--- config.mk ---
export PLATFORM = asap7
export DESIGN_NAME = pipe_instr_chain_flat
export DESIGN_NICKNAME = d
export VERILOG_FILES = /design/src/rtl/pipe_instr_chain_if.sv /design/src/rtl/pipe_instr_chain.sv /design/src/flat_wrapper.sv
export SDC_FILE = /design/constraint.sdc
export NUM_CORES = 1
export LEC_CHECK = 0
export ABC_AREA = 1
export BUFFER_PORTS_ARGS = -buffer_cell BUFx4_ASAP7_75t_R
export CAP_MARGIN = 20
export CORE_MARGIN = 2.5
export CORE_UTILIZATION = 49
export CORNER = TC
export DETAILED_ROUTE_END_ITERATION = 7
export PLACE_DENSITY = 0.85
export SLEW_MARGIN = 0
export SYNTH_ARGS = -nofsm -noshare
export SYNTH_HDL_FRONTEND = slang
export SYNTH_SLANG_ARGS = --single-unit
--- constraint.sdc ---
# times in ps, capacitances in fF
create_clock -name clk -period 300 [get_ports clk]
set_input_delay 45 -clock clk [delete_from_list [all_inputs] [get_ports clk]]
set_output_delay 45 -clock clk [all_outputs]
set_load 0.5 [all_outputs]
--- src/rtl/pipe_instr_chain_if.sv ---
// Bundle between the fetch side / stall unit and the four-stage instruction chain.
// The front end is written only when stall=0 (stall acts as an inverted ready); if_valid marks a real fetch.
interface pipe_instr_chain_if #(
  parameter int CNT_W = 32
);
  logic [31:0]      if_instr;
  logic [31:0]      if_pc;
  logic             if_valid;
  logic             stall;
  logic             pc_en;
  logic [31:0]      if_id_I;
  logic [31:0]      id_ex_I;
  logic [31:0]      ex_mem_I;
  logic [31:0]      mem_wb_I;
  logic [31:0]      if_id_pc;
  logic [31:0]      id_ex_pc;
  logic [31:0]      ex_mem_pc;
  logic [31:0]      mem_wb_pc;
  logic             if_id_v;
  logic             id_ex_v;
  logic             ex_mem_v;
  logic             mem_wb_v;
  logic [CNT_W-1:0] stall_cnt;
  logic [CNT_W-1:0] retire_cnt;

  modport master (
    output if_instr, if_pc, if_valid, stall,
    input  pc_en, if_id_I, id_ex_I, ex_mem_I, mem_wb_I,
    input  if_id_pc, id_ex_pc, ex_mem_pc, mem_wb_pc,
    input  if_id_v, id_ex_v, ex_mem_v, mem_wb_v,
    input  stall_cnt, retire_cnt
  );

  modport slave (
    input  if_instr, if_pc, if_valid, stall,
    output pc_en, if_id_I, id_ex_I, ex_mem_I, mem_wb_I,
    output if_id_pc, id_ex_pc, ex_mem_pc, mem_wb_pc,
    output if_id_v, id_ex_v, ex_mem_v, mem_wb_v,
    output stall_cnt, retire_cnt
  );
endinterface

--- src/rtl/pipe_instr_chain.sv ---
// IF/ID -> ID/EX -> EX/MEM -> MEM/WB instruction/PC/valid chain with stall-driven bubble
// injection and saturating stall / retire counters.
module pipe_instr_chain #(
  parameter logic [31:0] PC_RESET = 32'h0000_3000,
  parameter int          CNT_W    = 32
) (
  input logic              clk,
  input logic              reset,
  pipe_instr_chain_if.slave bus
);
  logic [31:0]      r_if_id_I, r_id_ex_I, r_ex_mem_I, r_mem_wb_I;
  logic [31:0]      r_if_id_pc, r_id_ex_pc, r_ex_mem_pc, r_mem_wb_pc;
  logic             r_if_id_v, r_id_ex_v, r_ex_mem_v, r_mem_wb_v;
  logic [CNT_W-1:0] r_stall_cnt, r_retire_cnt;

  always_ff @(posedge clk) begin
    if (reset) begin
      r_if_id_I   <= 32'h0;
      r_id_ex_I   <= 32'h0;
      r_ex_mem_I  <= 32'h0;
      r_mem_wb_I  <= 32'h0;
      r_if_id_pc  <= PC_RESET;
      r_id_ex_pc  <= PC_RESET;
      r_ex_mem_pc <= PC_RESET;
      r_mem_wb_pc <= PC_RESET;
      r_if_id_v   <= 1'b0;
      r_id_ex_v   <= 1'b0;
      r_ex_mem_v  <= 1'b0;
      r_mem_wb_v  <= 1'b0;
    end else begin
      // Back end always drains, even while the front end is frozen.
      r_ex_mem_I  <= r_id_ex_I;
      r_ex_mem_pc <= r_id_ex_pc;
      r_ex_mem_v  <= r_id_ex_v;
      r_mem_wb_I  <= r_ex_mem_I;
      r_mem_wb_pc <= r_ex_mem_pc;
      r_mem_wb_v  <= r_ex_mem_v;
      if (bus.stall) begin
        r_id_ex_I  <= 32'h0;
        r_id_ex_pc <= r_if_id_pc;
        r_id_ex_v  <= 1'b0;
      end else begin
        r_if_id_I  <= bus.if_instr;
        r_if_id_pc <= bus.if_pc;
        r_if_id_v  <= bus.if_valid;
        r_id_ex_I  <= r_if_id_I;
        r_id_ex_pc <= r_if_id_pc;
        r_id_ex_v  <= r_if_id_v;
      end
    end
  end

  always_ff @(posedge clk) begin
    if (reset) begin
      r_stall_cnt  <= '0;
      r_retire_cnt <= '0;
    end else begin
      if (bus.stall && (r_stall_cnt != {CNT_W{1'b1}}))
        r_stall_cnt <= r_stall_cnt + CNT_W'(1);
      if (r_mem_wb_v && (r_retire_cnt != {CNT_W{1'b1}}))
        r_retire_cnt <= r_retire_cnt + CNT_W'(1);
    end
  end

  assign bus.pc_en      = ~bus.stall;
  assign bus.if_id_I    = r_if_id_I;
  assign bus.id_ex_I    = r_id_ex_I;
  assign bus.ex_mem_I   = r_ex_mem_I;
  assign bus.mem_wb_I   = r_mem_wb_I;
  assign bus.if_id_pc   = r_if_id_pc;
  assign bus.id_ex_pc   = r_id_ex_pc;
  assign bus.ex_mem_pc  = r_ex_mem_pc;
  assign bus.mem_wb_pc  = r_mem_wb_pc;
  assign bus.if_id_v    = r_if_id_v;
  assign bus.id_ex_v    = r_id_ex_v;
  assign bus.ex_mem_v   = r_ex_mem_v;
  assign bus.mem_wb_v   = r_mem_wb_v;
  assign bus.stall_cnt  = r_stall_cnt;
  assign bus.retire_cnt = r_retire_cnt;
endmodule
--- src/flat_wrapper.sv ---
// flat-port wrapper written by rule: the top's interface ports become plain ports
module pipe_instr_chain_flat 
#(
  parameter logic [31:0] PC_RESET = 32'h0000_3000,
  parameter int          CNT_W    = 32
)
  (clk, reset, bus_if_instr, bus_if_pc, bus_if_valid, bus_stall, bus_pc_en, bus_if_id_I, bus_id_ex_I, bus_ex_mem_I, bus_mem_wb_I, bus_if_id_pc, bus_id_ex_pc, bus_ex_mem_pc, bus_mem_wb_pc, bus_if_id_v, bus_id_ex_v, bus_ex_mem_v, bus_mem_wb_v, bus_stall_cnt, bus_retire_cnt);
  pipe_instr_chain_if #(.CNT_W(CNT_W)) bus_i ();
  input logic clk;
  input logic reset;
  input wire logic [$bits(bus_i.if_instr)-1:0] bus_if_instr;
  input wire logic [$bits(bus_i.if_pc)-1:0] bus_if_pc;
  input wire logic [$bits(bus_i.if_valid)-1:0] bus_if_valid;
  input wire logic [$bits(bus_i.stall)-1:0] bus_stall;
  output wire logic [$bits(bus_i.pc_en)-1:0] bus_pc_en;
  output wire logic [$bits(bus_i.if_id_I)-1:0] bus_if_id_I;
  output wire logic [$bits(bus_i.id_ex_I)-1:0] bus_id_ex_I;
  output wire logic [$bits(bus_i.ex_mem_I)-1:0] bus_ex_mem_I;
  output wire logic [$bits(bus_i.mem_wb_I)-1:0] bus_mem_wb_I;
  output wire logic [$bits(bus_i.if_id_pc)-1:0] bus_if_id_pc;
  output wire logic [$bits(bus_i.id_ex_pc)-1:0] bus_id_ex_pc;
  output wire logic [$bits(bus_i.ex_mem_pc)-1:0] bus_ex_mem_pc;
  output wire logic [$bits(bus_i.mem_wb_pc)-1:0] bus_mem_wb_pc;
  output wire logic [$bits(bus_i.if_id_v)-1:0] bus_if_id_v;
  output wire logic [$bits(bus_i.id_ex_v)-1:0] bus_id_ex_v;
  output wire logic [$bits(bus_i.ex_mem_v)-1:0] bus_ex_mem_v;
  output wire logic [$bits(bus_i.mem_wb_v)-1:0] bus_mem_wb_v;
  output wire logic [$bits(bus_i.stall_cnt)-1:0] bus_stall_cnt;
  output wire logic [$bits(bus_i.retire_cnt)-1:0] bus_retire_cnt;
  assign bus_i.if_instr = bus_if_instr;
  assign bus_i.if_pc = bus_if_pc;
  assign bus_i.if_valid = bus_if_valid;
  assign bus_i.stall = bus_stall;
  assign bus_pc_en = bus_i.pc_en;
  assign bus_if_id_I = bus_i.if_id_I;
  assign bus_id_ex_I = bus_i.id_ex_I;
  assign bus_ex_mem_I = bus_i.ex_mem_I;
  assign bus_mem_wb_I = bus_i.mem_wb_I;
  assign bus_if_id_pc = bus_i.if_id_pc;
  assign bus_id_ex_pc = bus_i.id_ex_pc;
  assign bus_ex_mem_pc = bus_i.ex_mem_pc;
  assign bus_mem_wb_pc = bus_i.mem_wb_pc;
  assign bus_if_id_v = bus_i.if_id_v;
  assign bus_id_ex_v = bus_i.id_ex_v;
  assign bus_ex_mem_v = bus_i.ex_mem_v;
  assign bus_mem_wb_v = bus_i.mem_wb_v;
  assign bus_stall_cnt = bus_i.stall_cnt;
  assign bus_retire_cnt = bus_i.retire_cnt;
  pipe_instr_chain #(.PC_RESET(PC_RESET), .CNT_W(CNT_W)) u_core (.clk(clk), .reset(reset), .bus(bus_i));
endmodule
==> summary.md, run 1 <==
| Metric | Value |
|---|---|
| Final Hold Viols | `0` |
| CTS Buffer Depth | `3` |
| Synthesis Warnings | `1` |
| Fin area | `~260 um^2` |
| Pleak | `258 nW` |
| Setup CP Type | `reg -> reg` |
| Post-Syn Nets | `1569` |
| Crit Path Max Fanout | `7` |
| Largest net degree at the start of global routing | `55` |
| Hold_ws | `9.87 ps` |
| Commonest non-fill, non-tap cell in the layout | `BUFx4` |
| Clock Latency Late Sink | `101 ps` |
| RSZ-0062 raised after global routing | `true` |
| Pre-antenna DRT Iters | `4` |
| Worst setup EP type | `register` |
| Slew at the pin closest to its max-slew limit | `around 200 ps` |
| Max-slew violation count | `0` |
| First DRT Iteration DRCs | `between 200 and 300` |
| M3 wire length | `~2500 um` |
| M4 wire len | `690 um` |
| Ant diodes | `0` |
| Die height | `24.7 um` |
| Clock Pin Slew Worst Setup and Hold Paths | `15 ps` |
| Area leader, netlist | `DFFHQNx1` |
| Die footprint | `roughly 610 um^2` |
| Post-Syn Area | `190 um^2` |
| Vias | `14200` |
| Number of global-route vias before repair | `approximately 13000` |
| RD Place Congestion | `0.590` |
| Most frequent cells in the layout | `BUFx4, INVx1, DFFHQNx1, NOR2x1, BUFx2` |
| Crit start category | `register` |
| TritonCTS buffer count | `39` |
| Post-synthesis sequential area ratio | `49.6%` |
| Clock Sinks | `around 320` |
| Primary FF master, synth | `DFFHQNx1` |
| Synth unique cells | `26` |
| Placed insts | `2055` |
| Async set-reset flop share out of synthesis | `0%` |
| # nets final | `2136` |
| FF+latch count, synth | `324` |
| Share of layout cells above drive strength 1 | `40.4%` |
| HP Class | `in -> reg` |
| First-pass GRT wire length | `7770 um` |
| Syn-to-layout area delta | `34.7%` |
| Core box area | `382 um^2` |
| Avg Cell Area, Syn | `0.127 um^2` |
| Post-Route WL | `5340 um` |
| Cells after Synth | `1501` |
| Min Tclk post-route | `299 ps` |
| Starting Density | `49.8%` |
| Fmax | `approximately 3.3 GHz` |
| Headroom to the max-slew limit | `36.6%` |
| Aggregate global routing overflow | `0` |
| H-Tree Depth | `2` |
| Total power | `0.00274 W` |
| Final ANT Viol Nets | `0` |
| Dpl cell area | `237 um^2` |
| Top cells by area, synth | `DFFHQNx1, NOR2x1, INVx1, NAND2x1, OA21x2` |
| Final Setup Violations | `0` |
| Non-filler cells, final | `about 2200` |
| DP HPWL | `between 4000 and 5000 um` |
| Root Driver | `BUFx4` |
| Tcrit/Tclk final | `99.5%` |
| CP arrival | `roughly 390 ps` |
| Avg Vias per Cell | `approximately 6.3` |
| CP required | `387 ps` |
| I/O pins | `393` |
| Max VDD drop | `4500 uV` |
| DRC viols | `0` |
| CTS tree | `built` |
| Status | `finished, final reports clean` |
| Skew final | `8.75 ps` |
| GRT Resource Usage Total | `between 10% and 20%` |
| WL per Instance | `2.39 um` |
| Wl on M2 | `1690 um` |
| Synth top area share | `between 40% and 50%` |
| Max-cap viol count | `0` |
| Pwr dens | `10700 mW/mm^2` |
| Die Wd | `24.7 um` |
| IO Port Bufs | `~390` |
| # rows | `72` |
[metrics by stage]
| stage | setup slack, ps | setup TNS, ps | utilization (%) |
|---|---|---|---|
| 4_1_cts | 1.96 | 0 | 66.8 |
| 3_3_place_gp | 9.49 | 0 | 62.1 |
| 5_1_grt | -7.96 | -8.72 | 67.1 |
| 6_report | 1.37 | 0 | 67.1 |
| 2_1_floorplan | 6.03 | 0 | - |
| 3_5_place_dp | 4.17 | 0 | 62.1 |
[worst max-delay path, cell delays in order, from the launching register on]
cell and delay (ps):
DFFHQNx1 64, NOR2x1 29, NAND2x2 36, NOR2x1 26, NAND2x1 25, INVx2 21
NAND2x1 22, NOR2x1 26, NOR2x1 14, AND2x2 20
[layer usage]
metal / global-route usage (%) / part of all wire (%)
M2: 18.5 / 32
M5: 5.03 / 8.2
M4: 5.54 / 13
M6: 0 / 0
M7: 0 / 0
M3: 20.6 / 47
[cells in the mapped netlist, types with 2 or more instances]
cell and instances:
NAND2x2 5, NAND3x1 15, OAI21x1 41, AND3x1 6, OA22x2 30, NOR2x1 301, XOR2x2 5, AO21x1 20
INVx2 2, OR2x2 2, BUFx3 4, BUFx2 48, AND2x2 59, NOR3x1 14, BUFx6f 3, AND4x1 4
AOI21x1 48, INVx1 349, DFFHQNx1 324, NOR2x2 7, OA21x2 84, NAND2x1 121, OR3x1 6
[path summary, 6_finish.rpt]
kind              slack, ps                                  start                                      to  cells past startpoint
setup reg to reg          1  u_core.bus.retire_cnt[2]$_SDFFE_PP0P_  u_core.bus.retire_cnt[15]$_SDFFE_PP0P_                      9
hold reg to reg          47     u_core.bus.id_ex_pc[12]$_SDFF_PP1_     u_core.bus.ex_mem_pc[12]$_SDFF_PP1_                      1
hold / removal           10                        bus_if_instr[6]      u_core.bus.if_id_I[6]$_SDFFE_PP0N_                      4
setup / recovery          1  u_core.bus.retire_cnt[2]$_SDFFE_PP0P_  u_core.bus.retire_cnt[15]$_SDFFE_PP0P_                      9
[cell type report]
cell class	count	area (um^2)
clock buffer	64	10.4
fill	1633	126
inverter	353	15.6
multi-input combinational	768	76.0
tap	144	4.20
clock inverter	1	0.0729
sequential	324	94.5
timing repair buffer	582	55.6
[power breakdown]
part	internal, W	total, W	leakage (nW)	switching [W]
Sequential	0.00133	0.00136	71.9	0.0000263
Combinational	0.000152	0.000265	172	0.000113
Clock	0.000662	0.00111	14.2	0.000453
Total	0.00215	0.00274	258	0.000592
[kinds of logic after synthesis]
family | after synthesis | synth area share, %
simple gates | 540 | 26.3
buf+inv | 409 | 10.5
flops | 324 | 49.6
compound gates | 223 | 13.2
xor+xnor | 5 | 0.421
[timing repair]
action | in CTS | in global routing
endpoints found under the setup margin | 1 | 7
gates resized for setup | 1 | 1
pin swaps | 0 | 2
hold buffers | 99 | 14
setup buffers | 0 | 3
endpoints found under the hold margin | 91 | 14
Power figures use the tool's default switching activity.
==> inputs of run 2 (changes only) <==
==> constraint.sdc (replaced) <==
# times in ps, capacitances in fF
create_clock -name clk -period 300 [get_ports clk]
set_input_delay 45 -clock clk [delete_from_list [all_inputs] [get_ports clk]]
set_output_delay 45 -clock clk [all_outputs]
set_load 5 [all_outputs]
==> run 2 against run 1 <==
Net effect:
- clock skew shrank 0.78 ps
- count of clock-buffer cells in the layout is the same
- sequential share of layout area shrank 0.063 points
- register-to-register slack gained 4 ps
- global-route usage is essentially flat
- worst setup slack gained 3.8 ps
- first-iteration DRC count grew 9.2%
- die area is the same
- final cell count grew 0.22%
- via count shrank 0.26%
==> summary.md, run 2 (same netlist as run 1, synthesis figures left out) <==
| Metric | Value |
|---|---|
| M4 Usage GRT | `5.54% (unchanged)` |
| Max VDD drop | `4630 uV (+2.7%)` |
| Most frequent cells in the layout | `BUFx4, INVx1, DFFHQNx1, NOR2x1, BUFx2` |
| Clock Latency Late Sink | `100 ps (about the same)` |
| I/O pins | `393 (unchanged)` |
| # rows | `72 (unchanged)` |
| Commonest non-fill, non-tap cell in the layout | `BUFx4` |
| Register area | `94.5 um^2 (unchanged)` |
| Die height | `24.7 um (unchanged)` |
| TritonCTS buffer count | `39 (unchanged)` |
| Final Setup Violations | `0 (unchanged)` |
| Filler cells | `1631 (-0.12%)` |
| Status | `finished, final reports clean` |
| Aggregate global routing overflow | `0 (unchanged)` |
| HP Start | `bus_if_pc[13]` |
| First-pass GRT wire length | `7780 um (about the same)` |
| Hold_ws | `10.1 ps (+0.274 ps)` |
| Number of global-route vias before repair | `13300 (+0.11%)` |
| M4 wire len | `700 um (+1.4%)` |
| Post-Route WL | `5340 um (about the same)` |
| Internal Power | `0.00215 W (+0.11%)` |
| CP required | `387 ps (about the same)` |
| HP Class | `in -> reg` |
| Setup CP Type | `reg -> reg` |
| Util after Layout | `67.2% (+0.11 points)` |
| RD Place Congestion | `0.590 (unchanged)` |
| # nets final | `2141 (+0.23%)` |
| H-Tree Depth | `2 (unchanged)` |
| Syn-to-layout area delta | `34.9%` |
| Pre-antenna DRT Iters | `4 (unchanged)` |
| Skew final | `7.97 ps (-0.776 ps)` |
| Clk pwr share | `39.6% (-1.1 points)` |
| Avg Vias per Cell | `6.31 (-0.48%)` |
| RSZ-0062 raised after global routing | `true` |
| R2R cell count | `9 (unchanged)` |
| Setup ws final | `5.13 ps (+3.76 ps)` |
| Vias | `14100 (-0.26%)` |
| Largest net degree at the start of global routing | `55 (unchanged)` |
| Final ANT Viol Nets | `0 (unchanged)` |
| Slew at the pin closest to its max-slew limit | `207 ps (+3.71 ps)` |
| Logic pwr share | `12.1% (+2.4 points)` |
| CTS Buffer Depth | `3 (unchanged)` |
| Die Wd | `24.7 um (unchanged)` |
| Worst r2r src | `u_core.bus.retire_cnt[1]$_SDFFE_PP0P_` |
| Starting Density | `49.8% (unchanged)` |
| CTS tree | `built` |
| Sw Ratio | `23.7% (+2.0 points)` |
| Share of layout cells above drive strength 1 | `40.6% (+0.14 points)` |
| Pwr dens | `11000 mW/mm^2 (+2.6%)` |
| Max-cap viol count | `0 (unchanged)` |
| Min Tclk post-route | `295 ps (-3.76 ps)` |
| Crit start category | `register` |
| Wl on M2 | `1680 um (-0.30%)` |
| Headroom to the max-slew limit | `35.4% (-1.2 points)` |
| Max-slew violation count | `0 (unchanged)` |
| Share of power burned in registers | `48.3% (-1.3 points)` |
| CP arrival | `382 ps (-4 ps)` |
| DRC viols | `0 (unchanged)` |
| Clock Pin Slew Worst Setup and Hold Paths | `16 ps (about the same)` |
| Switching pwr | `0.000666 W (+12%)` |
| Multi-input gate area | `76.0 um^2 (unchanged)` |
| IO Port Bufs | `392 (unchanged)` |
| Tcrit/Tclk final | `98.3% (-1.3 points)` |
| M3 wire length | `2520 um (about the same)` |
| CP Launch Point | `u_core.bus.retire_cnt[1]$_SDFFE_PP0P_` |
| Fmax | `3.39 GHz (+1.3%)` |
| Pleak | `259 nW (+0.41%)` |
| Core box area | `382 um^2 (unchanged)` |
| M3 Usage GRT | `20.7% (+0.043 points)` |
| Ant diodes | `0 (unchanged)` |
| GRT Resource Usage Total | `10.1% (about the same)` |
| WL per Instance | `2.38 um (-0.19%)` |
| DP HPWL | `4060 um (unchanged)` |
| Die footprint | `611 um^2 (unchanged)` |
| Crit Path Max Fanout | `7 (unchanged)` |
| Hold Crit Depth | `4 (unchanged)` |
| Dpl ws | `4.17 ps (unchanged)` |
| Worst setup EP type | `register` |
| Busiest metal layer after global routing | `M3` |
| Root Driver | `BUFx4` |
| M2 Use GR | `18.5% (about the same)` |
| Final Hold Viols | `0 (unchanged)` |
| Clock Sinks | `324 (unchanged)` |
| First DRT Iteration DRCs | `274 (+9.2%)` |
-- run 2: cell count changes in the layout (fill, tap and decap cells not counted), sizes merged --
| cell | change |
|---|---|
| BUF | +5 |
-- run 2: cell type report --
type                            count  share of cell area [%]
Clock buffer                       64                    4.06
Clock inverter                      1                  0.0284
Inverter                          353                    6.06
Multi-Input combinational cell    768                    29.6
Sequential cell                   324                    36.8
Tap cell                          144                    1.63
Timing Repair Buffer              587                    21.8
-- run 2: layer usage --
layer / share of wire (%) / vias to the layer above
M3: 47 / 985
M6: 0 / 0
M2: 32 / 7271
M4: 13 / 315
M1: - / 5562
M7: 0 / -
M5: 8.2 / 2
-- run 2: path summary, 6_finish.rpt --
| check | endpoint | slack [ps] |
|---|---|---|
| max | u_core.bus.retire_cnt[15]$_SDFFE_PP0P_ | 5 |
| min | u_core.bus.if_id_pc[13]$_SDFFE_PP1N_ | 10 |
| max reg2reg | u_core.bus.retire_cnt[15]$_SDFFE_PP0P_ | 5 |
| min reg2reg | u_core.bus.ex_mem_pc[12]$_SDFF_PP1_ | 47 |
-- run 2: metrics by stage --
step	cells	total power, W	cell area, um^2	setup TNS [ps]
after global routing	2241	0.00288	257	-6.76
after floorplan	1501	0.00159	190	0
after global placement	2055	0.00171	237	0
after detailed placement	2055	0.00171	237	0
final	2241	0.00281	257	0
after CTS	2220	0.00282	255	0
-- run 2: power by group through the flow --
| stage | clock (W) | combinational [W] | sequential, W |
|---|---|---|---|
| 3_3_place_gp | 0 | 0.000311 | 0.00140 |
| 2_1_floorplan | 0 | 0.000194 | 0.00140 |
| 4_1_cts | 0.00112 | 0.000337 | 0.00136 |
| 6_report | 0.00111 | 0.000341 | 0.00136 |
| 5_1_grt | 0.00117 | 0.000353 | 0.00136 |
| 3_5_place_dp | 0 | 0.000313 | 0.00140 |
-- run 2: worst max-delay path: stages (launching register included) --
cell      delay, ps
DFFHQNx1         66
NOR2x2           27
NAND2x2          32
NOR2x1           26
NAND2x1          25
INVx2            21
NAND2x1          23
NOR2x1           26
NOR2x1           14
AND2x2           21
-- run 2: timing repair --
action | 4_1_cts | 5_1_grt
endpoints found under the setup margin | 1 | 9
pin swaps | 0 | 3
resized for setup | 1 | 1
hold endpoints to repair | 91 | 14
hold buffers | 99 | 14
setup buffers | 1 | 7
==> inputs of run 3 (changes only) <==
==> constraint.sdc (replaced) <==
# times in ps, capacitances in fF
create_clock -name clk -period 300 [get_ports clk]
set_input_delay 30 -clock clk [delete_from_list [all_inputs] [get_ports clk]]
set_output_delay 30 -clock clk [all_outputs]
set_load 5 [all_outputs]
==> run 3 against run 2 <==
Net effect:
- global-route usage is 0.36 points higher
- combinational power is 6% higher
- flip-flop and latch count stayed put
- worst hold slack better by 0.41 ps
- largest power group unchanged
- critical endpoint is now u_core.bus.stall_cnt[11]$_SDFFE_PP0P_
- utilization is 0.85 points higher
- total power is 2.1% lower
- clock power is 6% lower
- critical path type unchanged
- clock skew is 1.4 ps lower
- sequential share of layout area is 0.46 points lower
- via count is 1.7% higher
==> summary.md, run 3 (same netlist as run 1, synthesis figures left out) <==
| Metric | Value |
|---|---|
| Tcrit/Tclk final | `97.3% (-0.94 points)` |
| Sw Ratio | `24.1% (+0.49 points)` |
| M4 wire len | `694 um (-0.86%)` |
| Final Hold Viols | `0 (unchanged)` |
| Ant diodes | `0 (unchanged)` |
| Crit start category | `register` |
| IO Port Bufs | `392 (unchanged)` |
| Most frequent cells in the layout | `BUFx4, INVx1, DFFHQNx1, NOR2x1, BUFx2` |
| Fin area | `260 um^2 (+1.3%)` |
| Die footprint | `611 um^2 (unchanged)` |
| Max-cap viol count | `0 (unchanged)` |
| Clock Pin Slew Worst Setup and Hold Paths | `15 ps (about the same)` |
| Share of layout cells above drive strength 1 | `42.1% (+1.5 points)` |
| Clock Latency Late Sink | `99 ps (about the same)` |
| I/O pins | `393 (unchanged)` |
| Worst path slowest cell | `DFFHQNx1` |
| Avg Vias per Cell | `6.26 (-0.74%)` |
| Final Setup Violations | `0 (unchanged)` |
| Hold_ws | `10.6 ps (+0.410 ps)` |
| Commonest non-fill, non-tap cell in the layout | `BUFx4` |
| Syn-to-layout area delta | `36.6%` |
| Vias | `14400 (+1.7%)` |
| First-pass GRT wire length | `8040 um (+3.4%)` |
| TritonCTS buffer count | `38 (-2.6%)` |
| Min Tclk post-route | `292 ps (-2.82 ps)` |
| RD Place Congestion | `0.583 (-1.3%)` |
| Largest net degree at the start of global routing | `75 (+36%)` |
| Final ANT Viol Nets | `0 (unchanged)` |
| Setup CP Type | `reg -> reg` |
| Dpl cell area | `238 um^2 (+0.21%)` |
| Non-filler cells, final | `2295 (+2.4%)` |
| Die height | `24.7 um (unchanged)` |
| Starting Density | `49.8% (unchanged)` |
| Slew at the pin closest to its max-slew limit | `243 ps (+36.8 ps)` |
| Headroom to the max-slew limit | `23.9% (-11 points)` |
| Die Wd | `24.7 um (unchanged)` |
| DP HPWL | `4100 um (+1.1%)` |
| Pwr dens | `10600 mW/mm^2 (-3.3%)` |
| CP required | `394 ps (+7 ps)` |
| First DRT Iteration DRCs | `233 (-15%)` |
| Skew final | `6.58 ps (-1.39 ps)` |
| CTS tree | `built` |
| Internal Power | `0.00209 W (-2.7%)` |
| Share of power burned in registers | `49.3% (+1.0 points)` |
| # nets final | `2195 (+2.5%)` |
| Wl on M2 | `1730 um (+2.4%)` |
| Clk pwr share | `37.6% (-2.0 points)` |
| Most used cell, CP | `NOR2x1` |
| Max-slew violation count | `0 (unchanged)` |
| Clock Sinks | `324 (unchanged)` |
| Fmax | `3.42 GHz (+0.97%)` |
| Max VDD drop | `3880 uV (-16%)` |
| GRT Resource Usage Total | `10.5% (+0.36 points)` |
| Core box area | `382 um^2 (unchanged)` |
| Placed insts | `2058 (+0.15%)` |
| H-Tree Depth | `2 (unchanged)` |
| R2r setup slk | `8 ps (+3 ps)` |
| Crit Path Max Fanout | `6 (-1)` |
| HP Class | `in -> reg` |
| # rows | `72 (unchanged)` |
| Critical path cell sequence | `NOR2x1, NAND2x1, NOR2x1, NAND2x2, INVx1, NAND2x1, BUFx3, AO21x1, NOR2x1` |
| Setup tns final | `0 ps (unchanged)` |
| Post-Route WL | `5490 um (+2.7%)` |
| Number of global-route vias before repair | `13900 (+4.5%)` |
| Worst setup EP type | `register` |
| Pre-antenna DRT Iters | `4 (unchanged)` |
| CP arrival | `386 ps (+4 ps)` |
| Root Driver | `BUFx4` |
| Status | `finished, final reports clean` |
| Logic pwr share | `13.1% (+1.0 points)` |
| Critical path's largest stage delay | `57 ps (-9 ps)` |
| WL per Instance | `2.39 um (+0.24%)` |
| Aggregate global routing overflow | `0 (unchanged)` |
| CTS Buffer Depth | `3 (unchanged)` |
| DRC viols | `0 (unchanged)` |
| Pleak | `262 nW (+0.97%)` |
| RSZ-0062 raised after global routing | `false` |
| Filler cells | `1572 (-3.6%)` |
| Switching pwr | `0.000665 W (-0.11%)` |
| Total power | `0.00275 W (-2.1%)` |
| M3 wire length | `2650 um (+5.1%)` |
## run 3: cell count changes in the layout (fill, tap and decap cells not counted)
cell,before,now
BUFx3,72,68
INVx6,0,1
INVx3,3,2
BUFx8,34,33
INVx2,2,3
BUFx24,3,2
BUFx4f,9,5
BUFx2,121,184
## run 3: power groups by stage
stage	sequential [W]	clock, W	combinational, W
2_1_floorplan	0.00140	0	0.000194
3_3_place_gp	0.00140	0	0.000312
3_5_place_dp	0.00140	0	0.000314
4_1_cts	0.00136	0.00104	0.000357
5_1_grt	0.00136	0.00109	0.000372
6_report	0.00136	0.00104	0.000360
## run 3: path summary, 6_finish.rpt
check,cells past startpoint,startpoint,end
max,9,u_core.bus.stall_cnt[16]$_SDFFE_PP0P_,u_core.bus.stall_cnt[11]$_SDFFE_PP0P_
min,5,bus_if_pc[12],u_core.bus.if_id_pc[12]$_SDFFE_PP1N_
max reg2reg,9,u_core.bus.stall_cnt[16]$_SDFFE_PP0P_,u_core.bus.stall_cnt[11]$_SDFFE_PP0P_
min reg2reg,1,u_core.bus.id_ex_I[4]$_SDFF_PP0_,u_core.bus.ex_mem_I[4]$_SDFF_PP0_
## run 3: metrics by stage
step / utilization, % / setup WS (ps)
3_3_place_gp: 62.2 / 17.5
6_report: 68.1 / 7.95
3_5_place_dp: 62.2 / 7.95
5_1_grt: 68.1 / 0.0720
2_1_floorplan: - / 5.51
4_1_cts: 68.0 / 6.61
## run 3: final cells by class
type	instances	area, um^2	share of cell area, %
Clock buffer	63	9.45	3.63
Clock inverter	1	0.117	0.0448
Inverter	353	15.6	5.99
Multi-Input combinational cell	768	76.0	29.2
Sequential cell	324	94.5	36.3
Tap cell	144	4.20	1.61
Timing Repair Buffer	641	60.2	23.1
Timing Repair inverter	1	0.0583	0.0224
## run 3: timing repair
| action | CTS | global route |
|---|---|---|
| setup endpoints to repair | 0 | 10 |
| gates resized for setup | 0 | 2 |
| setup buffers | 0 | 3 |
| hold buffers | 169 | 0 |
| hold endpoints to repair | 114 | 0 |
## run 3: worst max-delay path, delay by kind of cell, from the launching register on
kind                   cells  cell delay, ps
AOI/OAI and AO/OA          1              22
DFF                        1              57
and+or+nand+nor            6             153
buffers and inverters      2              52
## run 3: layer usage
layer	up-vias	GRT usage [%]	part of all wire [%]
M5	0	4.93	7.6
M1	5670	-	-
M3	986	21.9	48
M7	-	0	0
M4	306	5.27	13
M6	0	0	0
M2	7407	19.3	31
